--- config.mk ---
export PLATFORM = asap7
export DESIGN_NAME = fetch_stage
export DESIGN_NICKNAME = d
export VERILOG_FILES = /design/src/rtl/fetch_stage.sv
export SDC_FILE = /design/constraint.sdc
export NUM_CORES = 2
export LEC_CHECK = 0
export BUFFER_PORTS_ARGS = -buffer_cell BUFx2_ASAP7_75t_R
export CORE_MARGIN = 1
export CORE_UTILIZATION = 60
export CORNER = BC
export DETAILED_ROUTE_END_ITERATION = 8
export PLACE_DENSITY = 0.8
export SLEW_MARGIN = 20
export SYNTH_ARGS = -nofsm -noshare
export SYNTH_HDL_FRONTEND = slang
export SYNTH_SLANG_ARGS = --single-unit
--- constraint.sdc ---
# times in ps, capacitances in fF
create_clock -name clk -period 520 [get_ports clk]
set_clock_uncertainty 5 [all_clocks]
set_input_delay 104 -clock clk [delete_from_list [all_inputs] [get_ports clk]]
set_output_delay 104 -clock clk [all_outputs]
set_load 2 [all_outputs]
--- src/rtl/fetch_stage.sv ---
`default_nettype none
// ============================================================================
// Module      : fetch_stage
// Description : Instruction-fetch stage with the IF/ID pipeline register.
//               Holds the PC, drives the instruction-memory address and
//               predicts the next PC from a direct-mapped BTB whose entries
//               carry 2-bit saturating direction counters. Honours stall,
//               flush and EX-stage redirect controls from the hazard unit.
// Revision    : 1.0 - initial release
// ============================================================================
module fetch_stage #(
  parameter logic [31:0] RESET_PC    = 32'h0000_0000,
  parameter int unsigned BTB_ENTRIES = 16
) (
  input  logic        clk,
  input  logic        rst_n,
  input  logic        pc_en,
  input  logic        if_id_en,
  input  logic        if_id_flush,
  input  logic        modify_pc_ex,
  input  logic [31:0] update_pc_ex,
  input  logic        ex_btb_update,
  input  logic [31:0] ex_pc,
  input  logic        ex_taken,
  input  logic [31:0] ex_target,
  output logic [31:0] imem_addr,
  input  logic [31:0] imem_rdata,
  output logic [31:0] if_id_pc,
  output logic [31:0] if_id_instr,
  output logic        if_id_valid,
  output logic        if_id_pred_taken,
  output logic [31:0] if_id_pred_target
);

  localparam int unsigned c_idx   = $clog2(BTB_ENTRIES);
  localparam int unsigned c_tag_w = 32 - c_idx - 2;
  localparam logic [31:0] c_nop   = 32'h0000_0013;

  // Program counter and IF/ID register
  logic [31:0]        r_pc;
  logic [31:0]        r_if_id_pc;
  logic [31:0]        r_if_id_instr;
  logic               r_if_id_valid;
  logic               r_if_id_pred_taken;
  logic [31:0]        r_if_id_pred_target;

  // BTB storage
  logic               r_btb_valid  [BTB_ENTRIES];
  logic [c_tag_w-1:0] r_btb_tag    [BTB_ENTRIES];
  logic [31:0]        r_btb_target [BTB_ENTRIES];
  logic [1:0]         r_btb_ctr    [BTB_ENTRIES];

  // Lookup side (indexed by the current PC)
  logic [c_idx-1:0]   w_rd_idx;
  logic [c_tag_w-1:0] w_rd_tag;
  logic               w_rd_hit;
  logic               w_pred_taken;
  logic [31:0]        w_pred_target;

  // Update side (indexed by the resolved EX PC)
  logic [31:0]        w_ex_pc_word;
  logic [c_idx-1:0]   w_wr_idx;
  logic [c_tag_w-1:0] w_wr_tag;
  logic               w_wr_hit;

  logic [31:0]        w_redirect_pc;
  logic [31:0]        w_pc_next;

  // BTB lookup: hit needs a valid entry with matching tag; taken needs ctr MSB
  always_comb begin
    w_rd_idx      = r_pc[c_idx+1:2];
    w_rd_tag      = r_pc[31:c_idx+2];
    w_rd_hit      = r_btb_valid[w_rd_idx] && (r_btb_tag[w_rd_idx] == w_rd_tag);
    w_pred_taken  = w_rd_hit && r_btb_ctr[w_rd_idx][1];
    w_pred_target = w_pred_taken ? r_btb_target[w_rd_idx] : 32'h0000_0000;
  end

  // BTB update addressing; the low two bits of the EX PC are never meaningful
  always_comb begin
    w_ex_pc_word = ex_pc & 32'hFFFF_FFFC;
    w_wr_idx     = w_ex_pc_word[c_idx+1:2];
    w_wr_tag     = w_ex_pc_word[31:c_idx+2];
    w_wr_hit     = r_btb_valid[w_wr_idx] && (r_btb_tag[w_wr_idx] == w_wr_tag);
  end

  // Next-PC selection: redirect beats stall, stall beats prediction
  always_comb begin
    w_redirect_pc = update_pc_ex & 32'hFFFF_FFFC;
    w_pc_next     = r_pc + 32'd4;
    if (modify_pc_ex) begin
      w_pc_next = w_redirect_pc;
    end else if (!pc_en) begin
      w_pc_next = r_pc;
    end else if (w_pred_taken) begin
      w_pc_next = w_pred_target;
    end
  end

  // PC register
  always_ff @(posedge clk or negedge rst_n) begin
    if (!rst_n) begin
      r_pc <= RESET_PC;
    end else begin
      r_pc <= w_pc_next;
    end
  end

  // BTB training; writes land after the edge so same-cycle lookups see old data
  always_ff @(posedge clk or negedge rst_n) begin
    if (!rst_n) begin
      for (int i = 0; i < BTB_ENTRIES; i++) begin
        r_btb_valid[i]  <= 1'b0;
        r_btb_tag[i]    <= '0;
        r_btb_target[i] <= 32'h0000_0000;
        r_btb_ctr[i]    <= 2'b00;
      end
    end else if (ex_btb_update) begin
      if (w_wr_hit) begin
        if (ex_taken) begin
          r_btb_target[w_wr_idx] <= ex_target;
          if (r_btb_ctr[w_wr_idx] != 2'b11) begin
            r_btb_ctr[w_wr_idx] <= r_btb_ctr[w_wr_idx] + 2'd1;
          end
        end else if (r_btb_ctr[w_wr_idx] != 2'b00) begin
          r_btb_ctr[w_wr_idx] <= r_btb_ctr[w_wr_idx] - 2'd1;
        end
      end else if (ex_taken) begin
        r_btb_valid[w_wr_idx]  <= 1'b1;
        r_btb_tag[w_wr_idx]    <= w_wr_tag;
        r_btb_target[w_wr_idx] <= ex_target;
        r_btb_ctr[w_wr_idx]    <= 2'b10;
      end
    end
  end

  // IF/ID register: flush inserts a NOP and wins over capture enable
  always_ff @(posedge clk or negedge rst_n) begin
    if (!rst_n) begin
      r_if_id_pc          <= 32'h0000_0000;
      r_if_id_instr       <= c_nop;
      r_if_id_valid       <= 1'b0;
      r_if_id_pred_taken  <= 1'b0;
      r_if_id_pred_target <= 32'h0000_0000;
    end else if (if_id_flush) begin
      r_if_id_pc          <= 32'h0000_0000;
      r_if_id_instr       <= c_nop;
      r_if_id_valid       <= 1'b0;
      r_if_id_pred_taken  <= 1'b0;
      r_if_id_pred_target <= 32'h0000_0000;
    end else if (if_id_en) begin
      r_if_id_pc          <= r_pc;
      r_if_id_instr       <= imem_rdata;
      r_if_id_valid       <= 1'b1;
      r_if_id_pred_taken  <= w_pred_taken;
      r_if_id_pred_target <= w_pred_target;
    end
  end

  assign imem_addr         = r_pc;
  assign if_id_pc          = r_if_id_pc;
  assign if_id_instr       = r_if_id_instr;
  assign if_id_valid       = r_if_id_valid;
  assign if_id_pred_taken  = r_if_id_pred_taken;
  assign if_id_pred_target = r_if_id_pred_target;

endmodule
`default_nettype wire

==> qor.txt <==
Max_slew headroom -> 0.146
WL/cell -> 2.90 µm
Status -> finished, final reports clean
Final HPWL DP -> 16100 µm
Ys async rst share -> 1.00
Leakage -> 514 nW
Share of cells above drive strength 1 -> 0.215
Crit path required time -> 582 ps
Clock slew at reported path FFs -> 20 ps
Max-Cap Viols -> 0
Grt ovf -> 0
Routed vias -> 69925
Pin count of the biggest net entering global routing -> 140
Part of the cycle the worst path needs -> 0.985
CTS tree -> done
Worst-Margin Slew -> 273 ps
Final hold vios -> 0
Setup bufs post-CTS -> 0
Die H -> 41.4 µm
Top-count cell post-synth -> AO21x1
H-tree levels -> 2
DRC Markers -> 0
Vias in the first global route -> 59844
Pwr/cell area -> 9850 nW/µm²
Drt first-iter violations -> 2242
CTS resizes -> 0
Mapped cell area -> 933 µm²
Area of the core -> 1540 µm²
Clock latency on the worst-skew pair -> 91 ps
Starting Density -> 0.605
Kind of critical path -> reg2reg
Final Hold Slack -> 9.03 ps
CTS root buf -> BUFx8
M3 WL -> 11300 µm
Startpoint types -> flip-flop
Setup-failing EPs final -> 0
Ports -> 266
Post-CTS Hold Buffers -> 0
Syn Inst Count -> 6900
Wl on M2 -> 7140 µm
Row count -> 145
Post-synth top area cell -> DFFASRHQNx1
CP endpoint kind -> flip-flop
Reg2reg start -> imem_addr[3]
Final antenna-violating net count -> 0
Global-route wire length before repair -> 35600 µm
Seq cells post-synth -> 1106
Slew Viols, Final -> 0
Commonest register cell after synthesis -> DFFASRHQNx1
Vias per cell -> 8.33
Inst Count DP -> 8283
Die Footprint -> 1720 µm²
Routed wl M4 -> 4980 µm
IO Port Bufs -> 261
Area share of the largest cell type after synthesis -> 0.450
Synth cell count leaders -> 1121 x AO21x1, 1106 x DFFASRHQNx1, 895 x NOR2x1
Ant diodes -> 0
Final worst path period need -> 512 ps
R2r setup slk -> 8 ps
Register-to-Register Path Depth -> 13
Gp weighted congestion -> 0.624
FMAX -> 1950 MHz
Final std cells w/o fill -> 8393
Crit path max fanout -> 34
Top post-synthesis cells by area -> DFFASRHQNx1 45%, AO21x1 11%, NOR2x1 8.4%, OA211x2 7.8%, NAND2x1 6.1%
VDD IR max -> 4.02 mV
Syn-to-layout area delta -> 9.71%
Hold Crit Class -> in2async
Clk sink count -> 1106
Fin nets -> 8119
Syn avg cell area -> 0.135 µm²
GRT Overall Usage -> 0.165
RSZ-0062 raised after global routing -> false
Distinct cells, synth -> 48
Post-route cell area -> 1020 µm²
WL final -> 24300 µm
TritonRoute pass-1 iters -> 5
Worst EP arrival -> 574 ps
YS warnings -> 1
Chip Width -> 41.4 µm
Seq/Total Area, Yosys -> 0.450
Dpl cell area -> 997 µm²
Total CTS buffers -> 57
Worst R2R End -> imem_addr[24]
Max Root-Sink Buffers -> 3
[critical path, stage by stage (launching register included)]
cell and delay (ps):
DFFASRHQNx1 69, INVx3 39, BUFx6f 31, OA211x2 43
OR3x1 20, AND3x1 14, AO21x1 29, XNOR2x2 24
OR5x1 36, OR3x1 57, BUFx3 32, OR3x1 25
OAI21x1 7, AO221x1 20
[flip-flops by register name (all words and copies together), names as in the netlist]
| signal | flops |
|---|---|
| imem_addr | 32 |
| if_id_valid | 1 |
| r_btb_tag | 416 |
| if_id_pred_target | 32 |
| if_id_pred_taken | 1 |
| r_btb_target | 512 |
| if_id_instr | 32 |
| r_btb_valid | 16 |
| r_btb_ctr | 32 |
| if_id_pc | 32 |
[through the flow]
step	util	setup WS (ps)	setup TNS, ps	total power, W
after global placement	0.647	-0.286	-0.631	0.00754
final	0.664	7.86	0	0.0101
after global routing	0.664	9.57	0	0.0103
after detailed placement	0.647	-0.681	-1.03	0.00760
after CTS	0.663	33.1	0	0.0100
after floorplan	-	55.3	0	0.00710
[cell usage in the layout, fill, tap and decap left out, drive strengths merged, types with 23 or more instances in the layout]
cell type,instances
OA211,622
AND3,174
NOR2,896
NAND2,650
OAI21,112
BUF,653
AND2,157
AO221,40
OAI22,28
OR2,33
INV,676
AO21,1121
OR4,23
AND4,25
OR3,281
OA21,122
DFFASRHQN,1106
TIEHI,1106
XNOR2,34
AO32,24
[worst max-delay path by stage]
stage,to,slack (ps),cells after the start,start
6_report,imem_addr[24],8,13,imem_addr[3]
5_1_grt,imem_addr[24],10,13,imem_addr[3]
4_1_cts,imem_addr[22],33,14,imem_addr[3]
3_5_place_dp,r_btb_tag[53],-0.7,16,ex_pc[3]
3_3_place_gp,r_btb_tag[53],-0.3,16,ex_pc[3]
2_1_floorplan,r_btb_ctr[0],55,14,ex_pc[3]
[cell families (layout without fill, tap and decap cells)]
logic type | Yosys count | count (layout) | synth area share
and+or+nand+nor | 2286 | 2286 | 0.219
AOI/OAI and AO/OA | 2164 | 2164 | 0.241
buffers and inverters | 1306 | 1331 | 0.0840
DFF | 1106 | 1106 | 0.450
xor gates and xnor gates | 36 | 36 | 0.00619
adders and majority gates | 1 | 1 | 0.000219
other | 1 | 1106 | 0.0000469
[final cells by class]
cell class                 instances  area (µm²)
multi-input combinational       4487         435
timing repair buffer             563        55.0
fill                            7713         518
tap                              363        10.6
clock inverter                    17        2.25
tie                             1106        48.4
clock buffer                      90        23.5
inverter                         661        29.0
sequential                      1106         419
[metal layers]
metal	vias to the layer above	global-route usage	part of all wire
M4	494	0.0592	0.20
M7	-	0.000581	0.00053
M1	24233	-	-
M6	5	0.00673	0.0050
M5	43	0.0320	0.029
M2	37988	0.401	0.29
M3	7162	0.320	0.47
[where the power goes]
group | leakage (nW) | internal (W) | switching [W]
logic | 358 | 0.00171 | 0.00152
registers | 131 | 0.00373 | 0.000642
clock network | 24.6 | 0.00131 | 0.00117
total | 514 | 0.00675 | 0.00334
No activity file was read; power rests on OpenSTA's default activity.
